$ cat config.mk
export PLATFORM = ihp-sg13g2
export DESIGN_NAME = mem_stage_lsu_flat
export DESIGN_NICKNAME = d
export VERILOG_FILES = /design/src/rtl/mem_stage_lsu_pkg.sv /design/src/rtl/mem_stage_lsu_if.sv /design/src/rtl/mem_stage_lsu_align.sv /design/src/rtl/mem_stage_lsu.sv /design/src/flat_wrapper.sv
export SDC_FILE = /design/constraint.sdc
export NUM_CORES = 1
export LEC_CHECK = 0
export BUFFER_PORTS_ARGS = -buffer_cell sg13g2_buf_2
export CAP_MARGIN = 10
export CORE_ASPECT_RATIO = 1.1
export CORE_MARGIN = 24
export CORE_UTILIZATION = 50
export CTS_BUF_LIST = sg13g2_buf_2 sg13g2_buf_4 sg13g2_buf_8
export CTS_CLUSTER_SIZE = 4
export DETAILED_ROUTE_END_ITERATION = 8
export GPL_TIMING_DRIVEN = 0
export PLACE_DENSITY_LB_ADDON = 0.1
export SYNTH_ARGS = -nofsm -noshare
export SYNTH_HDL_FRONTEND = slang
export SYNTH_SLANG_ARGS = --single-unit
export TNS_END_PERCENT = 30
$ cat constraint.sdc
create_clock -name clk -period 13.4 [get_ports clk]
set_input_delay 4.02 -clock clk [delete_from_list [all_inputs] [get_ports clk]]
set_output_delay 4.02 -clock clk [all_outputs]
set_load 0.02 [all_outputs]
$ cat src/rtl/mem_stage_lsu_pkg.sv
// Shared types for the mem-stage LSU: access sizes, FSM states, fault causes.
package mem_stage_lsu_pkg;

    typedef enum logic [2:0] {
        RwB   = 3'b000,
        RwH   = 3'b001,
        RwW   = 3'b010,
        RwD   = 3'b011,
        RwBu  = 3'b100,
        RwHu  = 3'b101,
        RwWu  = 3'b110,
        RwRsv = 3'b111
    } rw_type_e;

    typedef enum logic [1:0] {
        LsuIdle,
        LsuReq,
        LsuWait,
        LsuDone
    } lsu_state_e;

    typedef enum logic [1:0] {
        ExcNone  = 2'b00,
        ExcMisal = 2'b01,
        ExcBus   = 2'b10,
        ExcTmo   = 2'b11
    } exc_cause_e;

    // size is RW_type[1:0]: 0 byte, 1 half, 2 word, 3 dword
    function automatic logic misaligned(logic [1:0] size, logic [2:0] offset);
        case (size)
            2'b00:   return 1'b0;
            2'b01:   return offset[0];
            2'b10:   return |offset[1:0];
            default: return |offset;
        endcase
    endfunction

endpackage

$ cat src/rtl/mem_stage_lsu_if.sv
// req/gnt/rvalid data bus between the LSU (master) and memory (slave).
interface mem_stage_lsu_if;
    logic        bus_req;
    logic        bus_we;
    logic [63:0] bus_addr;
    logic [63:0] bus_wdata;
    logic [7:0]  bus_wstrb;
    logic        bus_gnt;
    logic        bus_rvalid;
    logic [63:0] bus_rdata;
    logic        bus_err;

    modport master (
        output bus_req, bus_we, bus_addr, bus_wdata, bus_wstrb,
        input  bus_gnt, bus_rvalid, bus_rdata, bus_err
    );

    modport slave (
        input  bus_req, bus_we, bus_addr, bus_wdata, bus_wstrb,
        output bus_gnt, bus_rvalid, bus_rdata, bus_err
    );
endinterface

$ cat src/rtl/mem_stage_lsu_align.sv
// Combinational access checks, store lane steering and load extraction/extension.
module mem_stage_lsu_align
    import mem_stage_lsu_pkg::*;
(
    input  logic        is_read,
    input  logic        is_write,
    input  logic [2:0]  rw_type,
    input  logic [2:0]  offset,
    input  logic [63:0] wdata,
    input  logic [63:0] rdata,
    output logic        fault,
    output logic [7:0]  wstrb,
    output logic [63:0] wdata_lanes,
    output logic [63:0] rdata_ext
);

    logic [1:0]  size;
    logic [7:0]  strb_base;
    logic [63:0] shifted;

    assign size    = rw_type[1:0];
    assign shifted = rdata >> {offset, 3'b000};

    // Unsigned variants are load-only; a store with them is illegal.
    assign fault = (rw_type == RwRsv) | (is_write & rw_type[2]) | (is_read & is_write) |
                   misaligned(size, offset);

    always_comb begin
        strb_base   = 8'h00;
        wdata_lanes = '0;
        case (size)
            2'b00: begin
                strb_base   = 8'h01;
                wdata_lanes = {8{wdata[7:0]}};
            end
            2'b01: begin
                strb_base   = 8'h03;
                wdata_lanes = {4{wdata[15:0]}};
            end
            2'b10: begin
                strb_base   = 8'h0F;
                wdata_lanes = {2{wdata[31:0]}};
            end
            default: begin
                strb_base   = 8'hFF;
                wdata_lanes = wdata;
            end
        endcase
        wstrb = strb_base << offset;
    end

    always_comb begin
        rdata_ext = '0;
        case (rw_type_e'(rw_type))
            RwB:     rdata_ext = {{56{shifted[7]}}, shifted[7:0]};
            RwH:     rdata_ext = {{48{shifted[15]}}, shifted[15:0]};
            RwW:     rdata_ext = {{32{shifted[31]}}, shifted[31:0]};
            RwD:     rdata_ext = shifted;
            RwBu:    rdata_ext = {56'd0, shifted[7:0]};
            RwHu:    rdata_ext = {48'd0, shifted[15:0]};
            RwWu:    rdata_ext = {32'd0, shifted[31:0]};
            default: rdata_ext = '0;
        endcase
    end

endmodule

$ cat src/rtl/mem_stage_lsu.sv
// Mem-stage load/store unit: one bus access per instruction, pipeline stalled until it retires.
module mem_stage_lsu
    import mem_stage_lsu_pkg::*;
#(
    parameter int unsigned WAIT_MAX = 255
) (
    input  logic                  clk,
    input  logic                  rst,
    input  logic                  memreadM,
    input  logic                  memwriteM,
    input  logic [2:0]            RW_typeM,
    input  logic [63:0]           addrM,
    input  logic [63:0]           wdataM,
    output logic                  stallM,
    output logic [63:0]           rdataM,
    output logic                  doneM,
    output logic                  excM,
    output logic [1:0]            exc_causeM,
    mem_stage_lsu_if.master       bus
);

    localparam int unsigned CntW = $clog2(WAIT_MAX + 1);

    lsu_state_e    state_q, state_d;
    logic [CntW-1:0] cnt_q, cnt_d, cnt_inc;
    logic          req_q, req_d;
    logic          we_q, we_d;
    logic [63:0]   addr_q, addr_d;
    logic [63:0]   wdata_q, wdata_d;
    logic [7:0]    wstrb_q, wstrb_d;
    logic          exc_q, exc_d;
    logic [1:0]    cause_q, cause_d;
    logic [63:0]   rdata_q, rdata_d;

    logic          acc;
    logic          fault;
    logic          tmo;
    logic [7:0]    wstrb_lanes;
    logic [63:0]   wdata_lanes;
    logic [63:0]   rdata_ext;

    mem_stage_lsu_align u_align (
        .is_read     (memreadM),
        .is_write    (memwriteM),
        .rw_type     (RW_typeM),
        .offset      (addrM[2:0]),
        .wdata       (wdataM),
        .rdata       (bus.bus_rdata),
        .fault       (fault),
        .wstrb       (wstrb_lanes),
        .wdata_lanes (wdata_lanes),
        .rdata_ext   (rdata_ext)
    );

    assign acc     = memreadM | memwriteM;
    assign cnt_inc = cnt_q + 1'b1;
    assign tmo     = (cnt_inc == CntW'(WAIT_MAX));

    always_comb begin
        state_d    = state_q;
        cnt_d      = cnt_q;
        req_d      = req_q;
        we_d       = we_q;
        addr_d     = addr_q;
        wdata_d    = wdata_q;
        wstrb_d    = wstrb_q;
        exc_d      = exc_q;
        cause_d    = cause_q;
        rdata_d    = rdata_q;
        stallM     = 1'b0;
        doneM      = 1'b0;
        excM       = 1'b0;
        exc_causeM = ExcNone;
        rdataM     = '0;

        case (state_q)
            LsuIdle: begin
                if (acc && fault) begin
                    excM       = 1'b1;
                    exc_causeM = ExcMisal;
                end else if (acc) begin
                    stallM  = 1'b1;
                    state_d = LsuReq;
                    cnt_d   = '0;
                    req_d   = 1'b1;
                    we_d    = memwriteM;
                    addr_d  = {addrM[63:3], 3'b000};
                    wdata_d = memwriteM ? wdata_lanes : '0;
                    wstrb_d = memwriteM ? wstrb_lanes : '0;
                    exc_d   = 1'b0;
                    cause_d = ExcNone;
                    rdata_d = '0;
                end
            end
            LsuReq: begin
                stallM = 1'b1;
                cnt_d  = cnt_inc;
                if (tmo) begin
                    state_d = LsuDone;
                    req_d   = 1'b0;
                    exc_d   = 1'b1;
                    cause_d = ExcTmo;
                end else if (bus.bus_gnt) begin
                    state_d = LsuWait;
                    req_d   = 1'b0;
                end
            end
            LsuWait: begin
                stallM = 1'b1;
                cnt_d  = cnt_inc;
                // A response in the same cycle as the deadline still counts.
                if (bus.bus_rvalid) begin
                    state_d = LsuDone;
                    if (bus.bus_err) begin
                        exc_d   = 1'b1;
                        cause_d = ExcBus;
                    end else if (!we_q) begin
                        rdata_d = rdata_ext;
                    end
                end else if (tmo) begin
                    state_d = LsuDone;
                    exc_d   = 1'b1;
                    cause_d = ExcTmo;
                end
            end
            LsuDone: begin
                doneM      = 1'b1;
                excM       = exc_q;
                exc_causeM = cause_q;
                rdataM     = rdata_q;
                state_d    = LsuIdle;
                we_d       = 1'b0;
                addr_d     = '0;
                wdata_d    = '0;
                wstrb_d    = '0;
            end
            default: state_d = LsuIdle;
        endcase
    end

    always_ff @(posedge clk or posedge rst) begin
        if (rst) begin
            state_q <= LsuIdle;
            cnt_q   <= '0;
            req_q   <= 1'b0;
            we_q    <= 1'b0;
            addr_q  <= '0;
            wdata_q <= '0;
            wstrb_q <= '0;
            exc_q   <= 1'b0;
            cause_q <= ExcNone;
            rdata_q <= '0;
        end else begin
            state_q <= state_d;
            cnt_q   <= cnt_d;
            req_q   <= req_d;
            we_q    <= we_d;
            addr_q  <= addr_d;
            wdata_q <= wdata_d;
            wstrb_q <= wstrb_d;
            exc_q   <= exc_d;
            cause_q <= cause_d;
            rdata_q <= rdata_d;
        end
    end

    assign bus.bus_req   = req_q;
    assign bus.bus_we    = we_q;
    assign bus.bus_addr  = addr_q;
    assign bus.bus_wdata = wdata_q;
    assign bus.bus_wstrb = wstrb_q;

endmodule

$ cat src/flat_wrapper.sv
// flat-port wrapper written by rule: the top's interface ports become plain ports
module mem_stage_lsu_flat import mem_stage_lsu_pkg::*;
#(
    parameter int unsigned WAIT_MAX = 255
)
  (clk, rst, memreadM, memwriteM, RW_typeM, addrM, wdataM, stallM, rdataM, doneM, excM, exc_causeM, bus_bus_req, bus_bus_we, bus_bus_addr, bus_bus_wdata, bus_bus_wstrb, bus_bus_gnt, bus_bus_rvalid, bus_bus_rdata, bus_bus_err);
  mem_stage_lsu_if bus_i ();
  input  logic clk;
  input  logic rst;
  input  logic memreadM;
  input  logic memwriteM;
  input  logic [2:0] RW_typeM;
  input  logic [63:0] addrM;
  input  logic [63:0] wdataM;
  output logic stallM;
  output logic [63:0] rdataM;
  output logic doneM;
  output logic excM;
  output logic [1:0] exc_causeM;
  output wire logic [$bits(bus_i.bus_req)-1:0] bus_bus_req;
  output wire logic [$bits(bus_i.bus_we)-1:0] bus_bus_we;
  output wire logic [$bits(bus_i.bus_addr)-1:0] bus_bus_addr;
  output wire logic [$bits(bus_i.bus_wdata)-1:0] bus_bus_wdata;
  output wire logic [$bits(bus_i.bus_wstrb)-1:0] bus_bus_wstrb;
  input wire logic [$bits(bus_i.bus_gnt)-1:0] bus_bus_gnt;
  input wire logic [$bits(bus_i.bus_rvalid)-1:0] bus_bus_rvalid;
  input wire logic [$bits(bus_i.bus_rdata)-1:0] bus_bus_rdata;
  input wire logic [$bits(bus_i.bus_err)-1:0] bus_bus_err;
  assign bus_bus_req = bus_i.bus_req;
  assign bus_bus_we = bus_i.bus_we;
  assign bus_bus_addr = bus_i.bus_addr;
  assign bus_bus_wdata = bus_i.bus_wdata;
  assign bus_bus_wstrb = bus_i.bus_wstrb;
  assign bus_i.bus_gnt = bus_bus_gnt;
  assign bus_i.bus_rvalid = bus_bus_rvalid;
  assign bus_i.bus_rdata = bus_bus_rdata;
  assign bus_i.bus_err = bus_bus_err;
  mem_stage_lsu #(.WAIT_MAX(WAIT_MAX)) u_core (.clk(clk), .rst(rst), .memreadM(memreadM), .memwriteM(memwriteM), .RW_typeM(RW_typeM), .addrM(addrM), .wdataM(wdataM), .stallM(stallM), .rdataM(rdataM), .doneM(doneM), .excM(excM), .exc_causeM(exc_causeM), .bus(bus_i));
endmodule
-- Word-level counts from Yosys, hierarchy flattened
Index checks and enable logic that the tools add are counted.
- bits in registers: 215
- bits in latches: 0
- memory bits (writable): 0
- ROM bits: 0
- output and inout bits: 207
- memories: 0
- add/sub/neg operators: 1
- multipliers: 0
- div/mod/pow operators: 0
- $lt $le $gt $ge: 0
- eq/ne operators: 21
- shifts and indexed selects: 2
- muxes and demuxes: 60
- bitwise gates (word level): 6
- reduce and logical (&&, ||, !) cells: 18
- operator list (cell ; number):
    64-bit two-way mux ; 11
    64-bit one-hot mux with 7 select lines ; 1
    64-bit one-hot mux with 2 select lines ; 3
    64-bit one-hot mux with 3 select lines ; 1
    64-bit by 6-bit >> shifter with 64-bit output ; 1
    8-bit two-way mux ; 5
    8-bit one-hot mux with 2 select lines ; 2
    8-bit one-hot mux with 3 select lines ; 1
    2-bit two-way mux ; 11
    1-bit two-way mux ; 16
    3-bit == test (second input constant) ; 4
    4-bit AND reduction ; 3
    8-bit by 1-bit adder with 8-bit output (second input constant) ; 1
    8-bit == test (second input constant) ; 1
    2-bit inequality test (second input constant) ; 4
    1-bit one-hot mux with 2 select lines ; 4
    2-bit one-hot mux with 4 select lines ; 1
    2-bit nonzero test ; 4
    8-bit by 3-bit << shifter with 8-bit output ; 1
    2-bit == test (second input constant) ; 3
    3-bit by 2-bit == test with 1-bit output (second input constant) ; 2
    3-bit by 2-bit inequality test with 1-bit output (second input constant) ; 2
    1-bit one-hot mux with 3 select lines ; 2
    2-bit one-hot mux with 3 select lines ; 1
    other kinds (15) ; 23

-- Logic depth before layout (Yosys ltp)
- depth after elaboration: 7
- mapped depth: 11
- depth with buffers taken out: 5

-- Modules after synthesis
Synthesis repeated with hierarchy kept, for this count alone.
- cell total of the unflattened synthesis: 1388
- area, all modules: 23170.6 sq um
- by module, submodules not included (module ; times used ; cells an instance ; area an instance (sq um) ; seq. area each (sq um)):
    mem_stage_lsu ; 1 ; 956 ; 17191.3 ; 10385.6
    mem_stage_lsu_align ; 1 ; 432 ; 5979.3 ; 0.0

-- Least setup slack after synthesis
No wires, ideal clock.
- kind: input port to output port
- from: input port addrM[0]
- to: output port stallM
- arrival: 4.855 ns
- data required time: 9.380 ns
- path slack: 4.525 ns
- cell stages on the path: 8
- buffers on the path: 4
- path through: buf_4 > or2_1 > buf_4 > a22oi_1 > buf_4 > nand4_1 > buf_2 > a21oi_1
- longest elaborated chain between the ends: 6
- elaborated cells between the ends (all ways): 7
- those cells by class: mux: 3; bitwise: 1; reduce/logical: 3
- ends and longest elaborated chain (item ; line ; source):
    start, declared ; flat_wrapper.sv:13 ; input logic [63:0] addrM;
    3-bit OR reduction or 2-bit OR reduction (tied branches) ; mem_stage_lsu_pkg.sv:35, mem_stage_lsu_pkg.sv:34 ;
    1-bit one-hot mux with 3 select lines * ; mem_stage_lsu_pkg.sv:31 ; case (size)
    1-bit bitwise OR * ; mem_stage_lsu_align.sv:25 ; assign fault = (rw_type == RwRsv) | (is_write & rw_type[2]) | (is_read & is_write) |
    1-bit logical AND * ; mem_stage_lsu.sv:78 ; if (acc && fault) begin
    1-bit two-way mux * ; mem_stage_lsu.sv:78 ;
    1-bit one-hot mux with 2 select lines * ; mem_stage_lsu.sv:76 ; case (state_q)
    end, declared ; flat_wrapper.sv:15 ; output logic stallM;
Mark *: on every way between the ends. The rest lies on a longest branch, timed or not.

-- Worst setup path after layout
- from: input port addrM[1]
- to: output port stallM
Same word-level chain as after synthesis.

==> flow_results.xml <==
<?xml version="1.0" encoding="UTF-8"?>
<metrics>
  <group name="timing">
    <metric name="slew-limit-headroom" unit="%">84.7</metric>
    <metric name="number_of_max_fanout_violations_in_the_final_report" unit="">0</metric>
    <metric name="report.final.setup_viol" unit="">0</metric>
    <metric name="final.setup.worst_slack" unit="ps">4320</metric>
    <metric name="tightest_slew" unit="ps">384</metric>
    <metric name="hold_ws" unit="ps">278</metric>
    <metric name="timing.final.crit_share" unit="%">67.8</metric>
    <metric name="final-hold-violation-count" unit="">0</metric>
    <metric name="final-max-slew-violation-count" unit="">0</metric>
    <metric name="final.min_clock_period" unit="ps">9080</metric>
    <metric name="setup_repair_after_global_routing_missed_its_margin" unit="">no</metric>
    <metric name="setup-tns-final" unit="ps">0</metric>
    <metric name="achievable-frequency" unit="MHz">110</metric>
    <metric name="timing.clock.skew" unit="ps">18.9</metric>
  </group>
  <group name="layout">
    <metric name="num-nets-final" unit="">2158</metric>
    <metric name="mostFrequentLayoutCell" unit="">sg13g2_buf_2</metric>
    <metric name="antennaDiodeCount" unit="">0</metric>
    <metric name="most-common-layout-cells" unit="">439 x sg13g2_buf_2, 212 x sg13g2_dfrbpq_1, 185 x sg13g2_buf_1, 181 x sg13g2_nand2_1, 168 x sg13g2_o21ai_1</metric>
    <metric name="syn2layout_area_growth" unit="%">28.1</metric>
    <metric name="post_route_cells_drive_above_1_share" unit="%">28.0</metric>
  </group>
  <group name="drt">
    <metric name="iteration_0_drc_count_of_the_detailed_router" unit="">765</metric>
    <metric name="wirelength_metal2" unit="um">32300</metric>
    <metric name="detail_route.first_pass.iterations" unit="">5</metric>
    <metric name="highest_layer" unit="">Metal4</metric>
    <metric name="drc" unit="">0</metric>
    <metric name="detail-route-antenna-nets" unit="">0</metric>
    <metric name="wire_per_inst" unit="um">35.2</metric>
    <metric name="dr_wl_metal3" unit="um">33600</metric>
    <metric name="via_cell_ratio" unit="">6.29</metric>
    <metric name="routed_wirelength" unit="um">68900</metric>
    <metric name="routed-via-count" unit="">12300</metric>
    <metric name="detailroute.wirelength.metal4" unit="um">3010</metric>
  </group>
  <group name="logic_synthesis">
    <metric name="yosys_warnings" unit="">1</metric>
    <metric name="yosys_register_bits" unit="">212</metric>
    <metric name="synth_top_area_cell" unit="">sg13g2_dfrbpq_1</metric>
    <metric name="yosysUniqueCellTypes" unit="">36</metric>
    <metric name="synth_largest_type_area_fraction" unit="%">47.3</metric>
    <metric name="mappedNetlistArea" unit="sq um">22000</metric>
    <metric name="synth_top_cells_by_area" unit="">sg13g2_dfrbpq_1 47%, sg13g2_mux2_1 8.7%, sg13g2_o21ai_1 6.9%</metric>
    <metric name="synthesized_instance_count" unit="">1352</metric>
    <metric name="synth_sequential_area_ratio" unit="%">47.3</metric>
    <metric name="syn-mean-instance-area" unit="sq um">16.3</metric>
    <metric name="synth_top_flop_cell" unit="">sg13g2_dfrbpq_1</metric>
  </group>
  <group name="clock_network">
    <metric name="clk_latency" unit="ps">300</metric>
    <metric name="numClockSinks" unit="">212</metric>
    <metric name="post_cts_resized" unit="">0</metric>
    <metric name="count_of_hold_buffers_inserted_by_post_cts_repair" unit="">0</metric>
    <metric name="ctsRootBufferMaster" unit="">sg13g2_buf_8</metric>
    <metric name="cts_setup_buffers" unit="">0</metric>
    <metric name="tritoncts.num_buffers" unit="">62</metric>
    <metric name="path_clk_slew" unit="ps">30</metric>
    <metric name="cts_tree" unit="">built</metric>
    <metric name="h-tree-depth" unit="">3</metric>
    <metric name="cts_max_path_buffers" unit="">3</metric>
  </group>
  <group name="placed_design">
    <metric name="globalplace.congestion" unit="">0.612</metric>
    <metric name="io_buffers" unit="">401</metric>
    <metric name="pre_cts_ws" unit="ps">4320</metric>
    <metric name="place_hpwl" unit="um">56800</metric>
  </group>
  <group name="global_routing">
    <metric name="grt_overflow" unit="">0</metric>
    <metric name="first_global_vias" unit="">12900</metric>
    <metric name="grt_first_pass_wirelength" unit="um">99100</metric>
    <metric name="initial_antenna_violation_count" unit="">0</metric>
    <metric name="global_route.usage.total" unit="%">13.2</metric>
    <metric name="grt_max_degree" unit="">9</metric>
  </group>
  <group name="power">
    <metric name="post-layout-total-power" unit="mW">2.48</metric>
    <metric name="power.static_leakage" unit="nW">1120</metric>
    <metric name="power_density" unit="nW/um^2">88.2</metric>
    <metric name="ir_worst_vdd" unit="mV">2.55</metric>
  </group>
  <group name="job">
    <metric name="cap_viol_max_count" unit="">0</metric>
  </group>
  <group name="floorplan">
    <metric name="design.die.area" unit="sq um">66400</metric>
    <metric name="ioPinCount" unit="">409</metric>
    <metric name="floorplan.initialDensity" unit="%">51.1</metric>
    <metric name="num_tap_cells" unit="">0</metric>
    <metric name="std_cell_rows" unit="">57</metric>
    <metric name="floorplan.core_area" unit="sq um">43000</metric>
    <metric name="die_width" unit="um">248</metric>
    <metric name="die-height" unit="um">268</metric>
  </group>
  <group name="setup_path">
    <metric name="required_time_at_the_endpoint_of_the_critical_path" unit="ps">9380</metric>
    <metric name="crit_family" unit="">buffers and inverters</metric>
    <metric name="critical-path-slowest-cell" unit="">sg13g2_buf_2</metric>
    <metric name="worst-setup-path-type" unit="">input port to primary output</metric>
    <metric name="crit_path_cell_trace" unit="">buf_2 &gt; or2_1 &gt; buf_4 &gt; a22oi_1 &gt; buf_4 &gt; nand4_1 &gt; buf_2 &gt; a21oi_1 &gt; buf_2</metric>
    <metric name="cp_slowest_stage_delay" unit="ps">150</metric>
    <metric name="crit_arrival" unit="ps">5060</metric>
    <metric name="endpoint_kind" unit="">primary output</metric>
    <metric name="crit_path_buf_inv_count" unit="">5</metric>
    <metric name="cpMostUsedCell" unit="">sg13g2_buf_2</metric>
    <metric name="crit_path_start_kind" unit="">input port</metric>
    <metric name="crit_fanout" unit="">8</metric>
  </group>
  <group name="min_path">
    <metric name="worstHoldPathType" unit="">flip-flop to flip-flop</metric>
  </group>
  <group name="status">
    <metric name="outcome" unit="">complete, no violations</metric>
  </group>
</metrics>
[worst register-to-register path, stage delays in order, from the launching register on]
cell and delay, ps:
sg13g2_dfrbpq_1 190, sg13g2_buf_8 80, sg13g2_buf_1 160, sg13g2_nor2_2 70, sg13g2_buf_1 150, sg13g2_and4_2 160
sg13g2_nand2_1 50, sg13g2_buf_2 110, sg13g2_buf_8 90, sg13g2_buf_1 210, sg13g2_buf_4 180, sg13g2_buf_1 190
sg13g2_nand3_1 140, sg13g2_o21ai_1 60
[per-stage QoR]
step,utilization (%),cells,cell area [sq um]
finish,65.4,1957,28200
global route,65.4,1957,28200
CTS,65.4,1957,28200
detailed placement,61.9,1892,26600
global placement,59.6,1755,25600
floorplan,-,1354,22000
[state kept, by name, indices dropped and copies added, names as in the netlist]
register and cells:
u_core.bus.bus_wdata 64, u_core.rdata_q 64, u_core.bus.bus_addr 61, u_core.bus.bus_wstrb 8, u_core.cnt_q 8, u_core.cause_q 2, u_core.state_q 2, u_core.bus.bus_req 1
u_core.bus.bus_we 1, u_core.exc_q 1
[final cells by class]
cell class / instances / area, sq um
multi-input combinational: 932 / 9730
tie: 3 / 21.8
sequential: 212 / 10400
inverter: 84 / 459
timing repair buffer: 538 / 4630
fill: 2239 / 14900
buffer: 123 / 1400
clock buffer: 65 / 1530
[routing by layer]
metal   track usage, %  vias to the layer above
Metal1               -                     6029
Metal3            22.9                      371
Metal2            30.0                     5906
Metal4           0.445                        0
Metal5               0                        -
[path summary, 6_finish.rpt]
check	from	depth (start not counted)	slack (ps)	end
worst max-delay path	addrM[1]	9	4320	stallM
worst max register to register	u_core.state_q[0]	13	11430	u_core.bus.bus_addr[35]
worst min-delay path	u_core.bus.bus_wdata[33]	2	280	u_core.bus.bus_wdata[33]
max in group asynchronous	rst	7	8120	u_core.bus.bus_wdata[16]
min in group asynchronous	rst	4	4340	u_core.bus.bus_wdata[59]
worst min register to register	u_core.bus.bus_wdata[33]	2	280	u_core.bus.bus_wdata[33]
[cells by family after synthesis]
kind of cell | count (synthesis) | share of synthesized area, %
mux | 122 | 11.6
simple gates | 504 | 19.0
buf+inv | 207 | 8.46
xor+xnor | 4 | 0.264
compound gates | 302 | 13.3
flops | 212 | 47.3
other cells | 1 | 0.0330
[synthesized netlist by cell type, drive strengths merged, types with 3 or more instances]
| cell | n |
|---|---|
| a21o | 11 |
| a21oi | 50 |
| a221oi | 3 |
| a22oi | 70 |
| and2 | 69 |
| and3 | 4 |
| and4 | 4 |
| buf | 123 |
| dfrbpq | 212 |
| inv | 84 |
| mux2 | 105 |
| mux4 | 17 |
| nand2 | 181 |
| nand2b | 16 |
| nand3 | 89 |
| nand4 | 4 |
| nor2 | 77 |
| nor2b | 14 |
| nor3 | 19 |
| nor4 | 6 |
| o21ai | 168 |
| or2 | 18 |
[power breakdown]
part / internal, mW / total (mW) / switching (mW)
clock network: 0.354 / 0.556 / 0.201
logic: 0.264 / 0.669 / 0.405
registers: 1.18 / 1.26 / 0.0745
No activity file was read; power rests on OpenSTA's default activity.
